**src/rtl/vend_port_arbiter.sv**
```systemverilog
// Round-robin arbiter sharing one vending core between NPORTS coin panels.
// Define VEND_ARB_TIMEOUT_EN to abort/release purchases left idle in LOCK for TIMEOUT cycles.
module vend_port_arbiter #(
  parameter int NPORTS  = 2,
  parameter int TIMEOUT = 15
) (
  input  logic                  clk,
  input  logic                  rst_n,
  input  logic [NPORTS-1:0]     coin_valid,
  input  logic [2*NPORTS-1:0]   coin,
  output logic [NPORTS-1:0]     coin_ready,
  output logic [1:0]            core_in,
  output logic                  core_rst,
  input  logic                  core_out,
  input  logic [1:0]            core_change,
  output logic [NPORTS-1:0]     vend_out,
  output logic [2*NPORTS-1:0]   vend_change,
  output logic [NPORTS-1:0]     refund,
  output logic [3:0]            refund_val,
  output logic                  busy,
  output logic [1:0]            owner
);

  typedef enum logic [2:0] {
    ST_IDLE  = 3'd0,
    ST_LOCK  = 3'd1,
    ST_FEED  = 3'd2,
    ST_CHECK = 3'd3,
    ST_DONE  = 3'd4,
    ST_ABORT = 3'd5
  } state_t;

  localparam logic [2:0] CREDIT_MAX  = 3'd4;
  localparam logic [2:0] CREDIT_FAIL = 3'd3;
  localparam logic [1:0] RR_INIT     = 2'(NPORTS - 1);

  state_t              state_r, state_nxt_s;
  logic [1:0]          owner_r, owner_nxt_s;
  logic [1:0]          rr_r, rr_nxt_s;
  logic [2:0]          credit_r, credit_nxt_s;
  logic [1:0]          coin_r, coin_nxt_s;
  logic                grant_found_s;
  logic [1:0]          grant_idx_s;
  logic                owner_valid_s;
  logic [1:0]          owner_coin_s;
  logic [NPORTS-1:0]   coin_ready_s;

  logic [1:0]          core_in_r;
  logic [NPORTS-1:0]   vend_out_r;
  logic [2*NPORTS-1:0] vend_change_r;
  logic [NPORTS-1:0]   refund_r;
  logic [3:0]          refund_val_r;
  logic                abort_r;
  logic                busy_r;
  logic [1:0]          owner_out_r;

`ifdef VEND_ARB_TIMEOUT_EN
  localparam logic [7:0] IDLE_LAST = 8'(TIMEOUT - 1);
  logic [7:0]          idle_cnt_r, idle_cnt_nxt_s;
`endif

  function automatic logic [2:0] coin_steps(input logic [1:0] code);
    case (code)
      2'd1:    coin_steps = 3'd1;
      2'd2:    coin_steps = 3'd2;
      default: coin_steps = 3'd0;
    endcase
  endfunction

  function automatic logic coin_legal(input logic [1:0] code);
    coin_legal = (code == 2'd1) || (code == 2'd2);
  endfunction

  // Credit saturates at CREDIT_MAX instead of wrapping.
  function automatic logic [2:0] credit_add(input logic [2:0] credit, input logic [1:0] code);
    logic [3:0] sum;
    sum = {1'b0, credit} + {1'b0, coin_steps(code)};
    credit_add = (sum > {1'b0, CREDIT_MAX}) ? CREDIT_MAX : sum[2:0];
  endfunction

  function automatic logic [1:0] rr_cand(input logic [1:0] rr, input int step);
    logic [2:0] c;
    c = {1'b0, rr} + 3'(step);
    c = (c >= 3'(NPORTS)) ? (c - 3'(NPORTS)) : c;
    rr_cand = c[1:0];
  endfunction

  function automatic logic [NPORTS-1:0] port_sel(input logic [1:0] idx);
    for (int p = 0; p < NPORTS; p++) begin
      port_sel[p] = (idx == 2'(p));
    end
  endfunction

  function automatic logic [2*NPORTS-1:0] port_code(input logic [1:0] idx, input logic [1:0] code);
    for (int p = 0; p < NPORTS; p++) begin
      port_code[2*p +: 2] = (idx == 2'(p)) ? code : 2'd0;
    end
  endfunction

  // Current owner's request and coin code.
  always_comb begin
    owner_valid_s = 1'b0;
    owner_coin_s  = 2'd0;
    for (int p = 0; p < NPORTS; p++) begin
      owner_valid_s = (owner_r == 2'(p)) ? coin_valid[p]   : owner_valid_s;
      owner_coin_s  = (owner_r == 2'(p)) ? coin[2*p +: 2]  : owner_coin_s;
    end
  end

  // First requesting port after the RR pointer, wrapping around.
  always_comb begin
    logic hit;
    hit           = 1'b0;
    grant_found_s = 1'b0;
    grant_idx_s   = rr_r;
    for (int k = 1; k <= NPORTS; k++) begin
      for (int p = 0; p < NPORTS; p++) begin
        hit           = !grant_found_s && coin_valid[p] && (rr_cand(rr_r, k) == 2'(p));
        grant_idx_s   = hit ? 2'(p) : grant_idx_s;
        grant_found_s = grant_found_s | hit;
      end
    end
  end

  // Next-state, datapath updates and the combinational coin handshake.
  always_comb begin
    state_nxt_s  = state_r;
    owner_nxt_s  = owner_r;
    rr_nxt_s     = rr_r;
    credit_nxt_s = credit_r;
    coin_nxt_s   = coin_r;
    coin_ready_s = {NPORTS{1'b0}};
`ifdef VEND_ARB_TIMEOUT_EN
    idle_cnt_nxt_s = 8'd0;
`endif
    case (state_r)
      ST_IDLE: begin
        if (grant_found_s) begin
          owner_nxt_s = grant_idx_s;
          rr_nxt_s    = grant_idx_s;
          state_nxt_s = ST_LOCK;
        end else begin
          state_nxt_s = ST_IDLE;
        end
      end
      ST_LOCK: begin
        if (owner_valid_s) begin
          coin_ready_s = port_sel(owner_r);
          // Illegal codes are consumed so the panel cannot wedge the port.
          if (coin_legal(owner_coin_s)) begin
            coin_nxt_s   = owner_coin_s;
            credit_nxt_s = credit_add(credit_r, owner_coin_s);
            state_nxt_s  = ST_FEED;
          end else begin
            state_nxt_s  = ST_LOCK;
          end
        end else begin
`ifdef VEND_ARB_TIMEOUT_EN
          if (idle_cnt_r == IDLE_LAST) begin
            state_nxt_s = (credit_r != 3'd0) ? ST_ABORT : ST_IDLE;
          end else begin
            idle_cnt_nxt_s = idle_cnt_r + 8'd1;
            state_nxt_s    = ST_LOCK;
          end
`else
          state_nxt_s = ST_LOCK;
`endif
        end
      end
      ST_FEED: begin
        state_nxt_s = ST_CHECK;
      end
      ST_CHECK: begin
        if (core_out) begin
          state_nxt_s = ST_DONE;
        end else if (credit_r >= CREDIT_FAIL) begin
          state_nxt_s = ST_ABORT;
        end else begin
          state_nxt_s = ST_LOCK;
        end
      end
      ST_DONE: begin
        credit_nxt_s = 3'd0;
        state_nxt_s  = ST_IDLE;
      end
      ST_ABORT: begin
        credit_nxt_s = 3'd0;
        state_nxt_s  = ST_IDLE;
      end
      default: begin
        credit_nxt_s = 3'd0;
        state_nxt_s  = ST_IDLE;
      end
    endcase
  end

  // FSM state and purchase datapath registers.
  always_ff @(posedge clk or negedge rst_n) begin
    if (!rst_n) begin
      state_r  <= ST_IDLE;
      owner_r  <= 2'd0;
      rr_r     <= RR_INIT;
      credit_r <= 3'd0;
      coin_r   <= 2'd0;
    end else begin
      state_r  <= state_nxt_s;
      owner_r  <= owner_nxt_s;
      rr_r     <= rr_nxt_s;
      credit_r <= credit_nxt_s;
      coin_r   <= coin_nxt_s;
    end
  end

`ifdef VEND_ARB_TIMEOUT_EN
  // Idle-cycle counter for the owned LOCK state.
  always_ff @(posedge clk or negedge rst_n) begin
    if (!rst_n) begin
      idle_cnt_r <= 8'd0;
    end else begin
      idle_cnt_r <= idle_cnt_nxt_s;
    end
  end
`endif

  // Outputs registered from the next state so each pulse lines up with its state.
  always_ff @(posedge clk or negedge rst_n) begin
    if (!rst_n) begin
      core_in_r     <= 2'd0;
      vend_out_r    <= {NPORTS{1'b0}};
      vend_change_r <= {(2*NPORTS){1'b0}};
      refund_r      <= {NPORTS{1'b0}};
      refund_val_r  <= 4'd0;
      abort_r       <= 1'b0;
      busy_r        <= 1'b0;
      owner_out_r   <= 2'd0;
    end else begin
      core_in_r     <= (state_nxt_s == ST_FEED)  ? coin_nxt_s : 2'd0;
      vend_out_r    <= (state_nxt_s == ST_DONE)  ? port_sel(owner_nxt_s) : {NPORTS{1'b0}};
      vend_change_r <= (state_nxt_s == ST_DONE)  ? port_code(owner_nxt_s, core_change)
                                                 : {(2*NPORTS){1'b0}};
      refund_r      <= (state_nxt_s == ST_ABORT) ? port_sel(owner_nxt_s) : {NPORTS{1'b0}};
      refund_val_r  <= (state_nxt_s == ST_ABORT) ? {1'b0, credit_nxt_s} : 4'd0;
      abort_r       <= (state_nxt_s == ST_ABORT);
      busy_r        <= (state_nxt_s != ST_IDLE);
      owner_out_r   <= (state_nxt_s != ST_IDLE) ? owner_nxt_s : 2'd0;
    end
  end

  assign coin_ready  = coin_ready_s;
  assign core_in     = core_in_r;
  assign core_rst    = ~rst_n | abort_r;
  assign vend_out    = vend_out_r;
  assign vend_change = vend_change_r;
  assign refund      = refund_r;
  assign refund_val  = refund_val_r;
  assign busy        = busy_r;
  assign owner       = owner_out_r;

endmodule

```
**config.mk**
```make
export PLATFORM = asap7
export DESIGN_NAME = vend_port_arbiter
export DESIGN_NICKNAME = d
export VERILOG_FILES = /design/src/rtl/vend_port_arbiter.sv
export SDC_FILE = /design/constraint.sdc
export NUM_CORES = 1
export LEC_CHECK = 0
export ABC_AREA = 1
export BUFFER_PORTS_ARGS = -buffer_cell BUFx2_ASAP7_75t_R
export CORE_MARGIN = 3
export CORE_UTILIZATION = 47
export CORNER = TC
export DETAILED_ROUTE_END_ITERATION = 6
export HOLD_SLACK_MARGIN = 15.0
export PLACE_DENSITY = 0.71
export SLEW_MARGIN = 15
export SYNTH_ARGS = -nofsm -noshare
export SYNTH_HDL_FRONTEND = slang
export SYNTH_SLANG_ARGS = --single-unit
export TNS_END_PERCENT = 5
```
**constraint.sdc**
```tcl
# times in ps, capacitances in fF
create_clock -name clk -period 320 [get_ports clk]
set_input_delay 32 -clock clk [delete_from_list [all_inputs] [get_ports clk]]
set_output_delay 32 -clock clk [all_outputs]
set_load 0.5 [all_outputs]
```
==> impl_metrics.ini, run 1 <==
[yosys]
yosys_warnings = 1
async_flop_share = 1.00
synth_area_per_cell_sq_um = 0.134
synth_cells = 168
ys_types = 23
netlist_area_sq_um = 22.5
ys_ff_latch = 27
synthFlopType = DFFASRHQNx1
synth_seq_area_share = 0.455

[routing]
wl_m2_microns = 142
ant_nets = 0
dr_wl_m3_microns = 189
drtIter0Drc = 24
wl_per_cell_microns = 1.46
first_pass_iters = 2
m4WireLength_microns = 39
via_count = 1419
finalWirelength_microns = 407
drc = 0
via_per_inst = 5.10

[cells_and_area]
fin_nets = 242
n_antenna_cell = 0
syn_to_final_growth_pct = 22.8
drive_above_1_share = 0.243
final_cells = 278

[worst_hold_path]
min_from = core_change[1]
holdPathStages = 4
hold_class = input port to flip-flop
hold_path_end = vend_change[3]

[sta]
rsz0062_at_grt = no
whs_ps = 18.0
slew_headroom = 0.712
finalSetupViolCount = 0
worst_slew_pin_slew_ps = 92.3
min_period_ps = 306
min_period_over_period = 0.957
finalSetupTns_ps = 0
finalHoldViolations = 0
fmax_mhz = 3270
clock_skew_ps = 5.22
maxSlewViolCount = 0

[run_status]
status = complete, no violations

[die]
die_w_microns = 12.9
die_h_microns = 12.9
initial_utilization = 0.506
io_pins = 31
row_count = 24
die_area_sq_um = 167
core_area_sq_um = 44.4

[grt]
overflow = 0
track_usage = 0.0311
grt_pass1_vias = 1415
grt_pass1_wl_microns = 667
grt_start_max_net_pins = 28

[cts]
clkLatencyLatePin_ps = 52
cts_resized = 0
cts_root_buf = BUFx2
path_clk_slew_ps = 47
tritoncts = done
cts_made_buffers = 3
cts_buffer_depth = 2
cts.htree.levels = 1
clock_sinks = 27

[worst_setup_path]
reg2reg_slack_ps = 14
r2r_cells = 9
end_kind = flip-flop
rr_startpoint = owner_r[0]
path_max_fanout = 6
critical_path_class = flip-flop to flip-flop
crit_path_start_kind = flip-flop
crit_required_ps = 354
r2r-end = owner[1]
critical_path_arrival_ps = 340

[placement]
gp_congestion = 0.484
hpwl_microns = 352
io_buffers = 29
place_inst = 270

[power]
powerDensity_nw_per_um2 = 14100
leakage_uw = 0.0167
power_uw = 388
peakVddDrop_mv = 3.11

[job]
maxCapViolCount = 0
[registers in the layout, indices dropped and copies added (netlist names)]
name         cells
vend_change      4
owner_r          2
state_r          3
busy             1
abort_r          1
refund           2
core_in          2
credit_r         3
owner            2
vend_out         2
rr_r             2
refund_val       3
[worst max-delay path by stage]
stage	from	to	slack [ps]	cells after the start
floorplan	owner_r[0]	vend_out[0]	38	8
global placement	owner_r[1]	owner[1]	20	8
detailed placement	owner_r[0]	owner[1]	18	9
CTS	owner_r[0]	busy	13	9
global route	owner_r[0]	busy	1	9
finish	owner_r[0]	owner[1]	14	9
[cells in the mapped netlist, types with 2 or more instances]
cell,n,area (sq um)
NOR2x1,25,2.19
NAND2x1,17,1.49
NOR3x1,6,0.962
AND2x2,7,0.612
AO21x1,4,0.350
OAI21x1,7,0.816
NAND3x1,10,1.60
DFFASRHQNx1,27,10.2
AOI21x1,5,0.583
AND3x1,2,0.175
BUFx2,3,0.219
INVx1,42,1.84
NAND2x2,3,0.437
[power by group]
part / switching (uW) / internal, uW / leakage, uW
clock: 31.1 / 11.4 / 0.000307
combinational: 145 / 82.9 / 0.0123
sequential: 20.0 / 96.9 / 0.00402
total: 197 / 191 / 0.0167
[stage by stage]
| step | utilization | instance area, sq um | setup WS, ps |
|---|---|---|---|
| after CTS | 0.621 | 27.6 | 12.6 |
| final | 0.621 | 27.6 | 13.7 |
| after global placement | 0.608 | 27.0 | 19.6 |
| after floorplan | - | 23.6 | 38.4 |
| after global routing | 0.621 | 27.6 | 1.05 |
| after detailed placement | 0.608 | 27.0 | 17.6 |
[layer usage]
metal / vias up / track usage / share of wire
M2: 748 / 0.0609 / 0.35
M1: 587 / - / -
M6: 0 / 0 / 0
M3: 60 / 0.0587 / 0.46
M4: 24 / 0.0151 / 0.096
M5: 0 / 0.0180 / 0.088
M7: - / 0 / 0
[cells in the final DEF, fill, tap and decap left out, types with 2 or more instances in the layout]
cell / synthesis / layout
AO21x1: 4 / 4
AOI21x1: 5 / 5
NOR3x1: 6 / 6
NOR2x1: 25 / 25
BUFx3: 0 / 4
AND3x1: 2 / 2
NAND3x1: 10 / 10
NAND2x2: 3 / 3
BUFx2: 3 / 36
INVx1: 42 / 42
DFFASRHQNx1: 27 / 27
NAND2x1: 17 / 17
AND2x2: 7 / 7
OAI21x1: 7 / 7
TIEHIx1: 1 / 27
[cell families after synthesis]
family	after synthesis	share of synthesized area
compound gates	18	0.0875
xor+xnor	1	0.00713
buf+inv	48	0.106
flops	27	0.455
other cells	2	0.00389
simple gates	72	0.340
[layout make-up]
class / count / area, sq um
Fill cell: 255 / 16.8
Sequential cell: 27 / 10.2
Multi-Input combinational cell: 91 / 9.77
Timing Repair Buffer: 37 / 2.76
Inverter: 43 / 1.91
Tap cell: 48 / 1.40
Tie cell: 28 / 1.22
Clock buffer: 3 / 0.219
Clock inverter: 1 / 0.0875
[timing repair]
| item | in CTS | in global routing |
|---|---|---|
| hold buffers | 4 | 0 |
| setup buffers | 0 | 0 |
| hold endpoints to repair | 31 | 0 |
| endpoints found under the setup margin | 0 | 0 |
[critical path, stage by stage (launching register included)]
cell         delay [ps]
DFFASRHQNx1          97
INVx3                23
NAND2x1              21
NOR2x1               17
NOR2x1               23
NOR2x1               26
OAI21x1              25
NAND2x2              18
NOR2x1               20
AOI21x1              15
No activity file was read; power rests on OpenSTA's default activity.
==> run 2: changes to the inputs <==
--- a/config.mk
+++ b/config.mk
@@ -12,6 +12,7 @@
 export CORNER = TC
 export DETAILED_ROUTE_END_ITERATION = 6
 export HOLD_SLACK_MARGIN = 15.0
+export MAX_ROUTING_LAYER = M5
 export PLACE_DENSITY = 0.71
 export SLEW_MARGIN = 15
 export SYNTH_ARGS = -nofsm -noshare
==> run 2 against run 1 <==
  * Setup slack lost 1.4 ps
  * Combinational power is essentially flat
  * Sequential power is essentially flat
  * Die area is the same
  * Core utilization is the same
  * Highest routed layer unchanged
  * Critical path type unchanged
  * Register-to-register slack is essentially flat
  * Global-route usage grew 0.89 points
  * Wire length shrank 1.7%
  * Flip-flop and latch count is the same
  * Clock-buffer cell count is the same
  * Fmax shrank 0.46%
  * Worst hold slack gained 0.74 ps
  * Critical endpoint is now busy
==> impl_metrics.ini, run 2 (same netlist as run 1, synthesis figures left out) <==
[die]
die_area_sq_um = 167
row_count = 24
die_w_microns = 12.9
io_pins = 31
initial_utilization = 0.506
core_area_sq_um = 44.4
die_h_microns = 12.9

[cells_and_area]
syn_to_final_growth_pct = 22.8
n_antenna_cell = 0
drive_above_1_share = 0.243
fin_area_sq_um = 27.6
fin_nets = 242
final_cell_mix = INVx1, BUFx2, DFFASRHQNx1, TIEHIx1, NOR2x1
largest_reg_flops = 4
mostFrequentLayoutCell = INVx1
nFillCells = 275
final_cells = 278

[sta]
finalSetupTns_ps = 0
finalHoldViolations = 0
min_period_ps = 308
rsz0062_at_grt = no
worst_slew_pin_slew_ps = 91.5
finalSetupViolCount = 0
slew_headroom = 0.714
maxSlewViolCount = 0
min_period_over_period = 0.962
fmax_mhz = 3250
fin_ws_ps = 12.3
clock_skew_ps = 5.88

[worst_setup_path]
reg2reg_slack_ps = 12
startpoint = owner_r[0]
path_max_fanout = 6
rr_startpoint = owner_r[0]
endpoint = busy
critical_path_class = flip-flop to flip-flop
crit_path_start_kind = flip-flop
r2r_cells = 9
crit_required_ps = 355
critical_path_arrival_ps = 342
r2r-end = busy
end_kind = flip-flop

[routing]
wl_per_cell_microns = 1.44
ant_nets = 0
wl_m2_microns = 138
finalWirelength_microns = 400
via_count = 1407
m4WireLength_microns = 40
drtIter0Drc = 26
drc = 0
via_per_inst = 5.06
dr_wl_m3_microns = 194
first_pass_iters = 3

[cts]
clkLatencyLatePin_ps = 53
cts_root_buf = BUFx2
tritoncts = done
clock_sinks = 27
cts.htree.levels = 1
path_clk_slew_ps = 48
cts_buffer_depth = 2
postCtsSetupBuffers = 0
cts_made_buffers = 3

[grt]
grt_start_max_net_pins = 28
grt_pass1_wl_microns = 663
grt_pass1_vias = 1411
track_usage = 0.0400
overflow = 0

[power]
leakage_uw = 0.0167
powerDensity_nw_per_um2 = 14100
peakVddDrop_mv = 3.07

[placement]
dp_worst_setup_slack_ps = 15.4
place_area_sq_um = 27.0
io_buffers = 29
place_inst = 270
hpwl_microns = 345
gp_congestion = 0.526

[run_status]
status = complete, no violations

[job]
maxCapViolCount = 0

[worst_hold_path]
hold_class = input port to flip-flop
run 2: cell counts in the layout (fill, tap and decap cells not counted):
Identical to the previous run, type by type.
run 2: through the flow:
stage	util	power, uW	hold WS, ps
6_report	0.621	388	18.7
5_1_grt	0.621	407	17.4
4_1_cts	0.621	392	16.7
3_5_place_dp	0.608	350	63.1
3_3_place_gp	0.608	349	63.4
2_1_floorplan	-	315	5.33
run 2: cell type report:
type                       count  area, sq um  area share
clock inverter                 1       0.0875     0.00317
timing repair buffer          37         2.76      0.0998
tie                           28         1.22      0.0444
inverter                      43         1.91      0.0692
multi-input combinational     91         9.77       0.354
clock buffer                   3        0.219     0.00792
sequential                    27         10.2       0.371
tap                           48         1.40      0.0507
run 2: per-layer routing:
| layer | part of all wire | GRT usage |
|---|---|---|
| M7 | 0 | - |
| M5 | 0.065 | 0.0119 |
| M3 | 0.49 | 0.0627 |
| M2 | 0.35 | 0.0603 |
| M4 | 0.10 | 0.0143 |
| M6 | 0 | - |
run 2: repair_timing:
action,in CTS,in global routing
hold buffers,4,0
resized for setup,0,0
hold endpoints to repair,31,0
run 2: worst min path at each step:
| stage | startpoint | end | slack [ps] | cells after the start |
|---|---|---|---|---|
| after floorplan | rst_n | rr_r[0] | 5 | 0 |
| after global placement | rst_n | credit_r[0] | 63 | 2 |
| after detailed placement | rst_n | credit_r[0] | 63 | 2 |
| after CTS | core_change[1] | vend_change[3] | 17 | 4 |
| after global routing | core_change[0] | vend_change[2] | 17 | 4 |
| final | core_change[1] | vend_change[3] | 19 | 4 |
run 2: worst max-delay path, cell delays in order (launching register included):
cell,delay (ps)
DFFASRHQNx1,97
INVx3,23
NAND2x1,21
NOR2x1,20
NOR2x1,23
NOR2x1,23
OAI21x1,27
NAND2x2,18
NOR2x1,20
NAND2x1,16
run 2: power by group:
group | internal [uW] | switching [uW] | leakage [uW]
sequential | 96.9 | 19.7 | 0.00402
clock | 11.4 | 31.1 | 0.000307
combinational | 82.9 | 146 | 0.0123
==> run 3: changes to the inputs <==
--- a/config.mk
+++ b/config.mk
@@ -8,12 +8,12 @@
 export ABC_AREA = 1
 export BUFFER_PORTS_ARGS = -buffer_cell BUFx2_ASAP7_75t_R
 export CORE_MARGIN = 3
-export CORE_UTILIZATION = 47
+export CORE_UTILIZATION = 42
 export CORNER = TC
 export DETAILED_ROUTE_END_ITERATION = 6
 export HOLD_SLACK_MARGIN = 15.0
 export MAX_ROUTING_LAYER = M5
-export PLACE_DENSITY = 0.71
+export PLACE_DENSITY = 0.65
 export SLEW_MARGIN = 15
 export SYNTH_ARGS = -nofsm -noshare
 export SYNTH_HDL_FRONTEND = slang
==> run 3 against run 2 <==
  * Fmax is 2.9% higher
  * Critical path type unchanged
  * Setup slack better by 8.6 ps
  * Critical path depth stayed put
==> impl_metrics.ini, run 3 (same netlist as run 1, synthesis figures left out) <==
[die]
die_h_microns = 13.3
die_area_sq_um = 177
io_pins = 31
row_count = 26
die_w_microns = 13.3
core_area_sq_um = 51.2
initial_utilization = 0.439

[worst_setup_path]
critical_path_arrival_ps = 334
crit_path_start_kind = flip-flop
end_kind = flip-flop
critical_path_class = flip-flop to flip-flop
rr_startpoint = owner_r[0]
startpoint = owner_r[0]
path_max_fanout = 6
crit_required_ps = 355
reg2reg_slack_ps = 21

[cells_and_area]
fin_nets = 243
drive_above_1_share = 0.247
n_antenna_cell = 0
largest_reg_flops = 4
mostFrequentLayoutCell = INVx1
syn_to_final_growth_pct = 23.6
nFillCells = 312
final_cell_mix = INVx1, BUFx2, DFFASRHQNx1, TIEHIx1, NOR2x1

[sta]
maxSlewViolCount = 0
min_period_over_period = 0.935
worst_slew_pin_slew_ps = 86.8
clock_skew_ps = 4.47
fin_ws_ps = 20.9
rsz0062_at_grt = no
finalHoldViolations = 0
finalSetupViolCount = 0
finalSetupTns_ps = 0
slew_headroom = 0.729
fmax_mhz = 3340
min_period_ps = 299

[cts]
clkLatencyLatePin_ps = 49
cts_made_buffers = 3
cts_root_buf = BUFx2
tritoncts = done
postCtsSetupBuffers = 0
clock_sinks = 27
cts_buffer_depth = 2
cts.htree.levels = 1
path_clk_slew_ps = 40
hold_buffers = 3
cts_resized = 0

[routing]
highest_layer = M5
drc = 0
dr_wl_m3_microns = 184
finalWirelength_microns = 379
via_count = 1350
m4WireLength_microns = 29
first_pass_iters = 2
drtIter0Drc = 12
wl_m2_microns = 142
wl_per_cell_microns = 1.34
ant_nets = 0
via_per_inst = 4.77

[placement]
hpwl_microns = 337
gp_congestion = 0.517
io_buffers = 29
dp_worst_setup_slack_ps = 18.4

[grt]
track_usage = 0.0358
overflow = 0
grt_start_max_net_pins = 28
grt_pass1_vias = 1303
grt_pass1_wl_microns = 642

[worst_hold_path]
min_from = core_change[0]
hold_class = input port to flip-flop

[power]
leakage_uw = 0.0168
power_uw = 384
peakVddDrop_mv = 3.20
powerDensity_nw_per_um2 = 13800

[job]
maxCapViolCount = 0

[run_status]
status = complete, no violations
## run 3: changes by cell type in the layout (fill, tap and decap cells not counted), sizes merged
cell | previous run | this run
BUF | 40 | 42
INV | 44 | 43
## run 3: metrics by stage
stage | instance area [sq um] | std cells | hold WS (ps) | util
floorplan | 23.6 | 194 | 5.33 | -
global placement | 27.2 | 275 | 63.7 | 0.532
detailed placement | 27.2 | 275 | 63.8 | 0.532
CTS | 27.7 | 282 | 17.1 | 0.542
global route | 27.8 | 283 | 21.4 | 0.543
finish | 27.8 | 283 | 22.8 | 0.543
## run 3: metal layers
metal	vias to the layer above	global-route usage
M1	589	-
M2	688	0.0562
M6	0	-
M3	48	0.0548
M5	0	0.00901
M4	25	0.0135
M7	-	-
## run 3: layout make-up
cell class / count / area, sq um / area share
tie cells: 28 / 1.22 / 0.0441
well taps: 52 / 1.52 / 0.0546
flip-flops and latches: 27 / 10.2 / 0.368
repair buffers: 38 / 2.84 / 0.102
inverters: 43 / 1.91 / 0.0687
multi-input cells: 91 / 9.77 / 0.352
clock buffers: 4 / 0.292 / 0.0105
## run 3: path summary, 6_finish.rpt
kind,end,depth (start not counted)
max in group asynchronous,rr_r[0],4
hold reg to reg,rr_r[1],1
hold / removal,vend_change[2],4
min in group asynchronous,credit_r[2],4
setup reg to reg,owner[1],9
setup / recovery,owner[1],9
## run 3: critical path, cell delays in order (launching register included)
cell	delay [ps]
DFFASRHQNx1	95
INVx3	23
NAND2x1	21
NOR2x1	18
NOR2x1	22
NOR2x1	22
OAI21x1	25
NAND2x2	18
NOR2x1	21
AOI21x1	16
## run 3: report_power, final
part | total [uW] | switching (uW) | internal (uW)
registers | 117 | 20.0 | 97.0
logic | 228 | 145 | 82.9
clock network | 39.6 | 26.8 | 12.8
total | 384 | 192 | 193
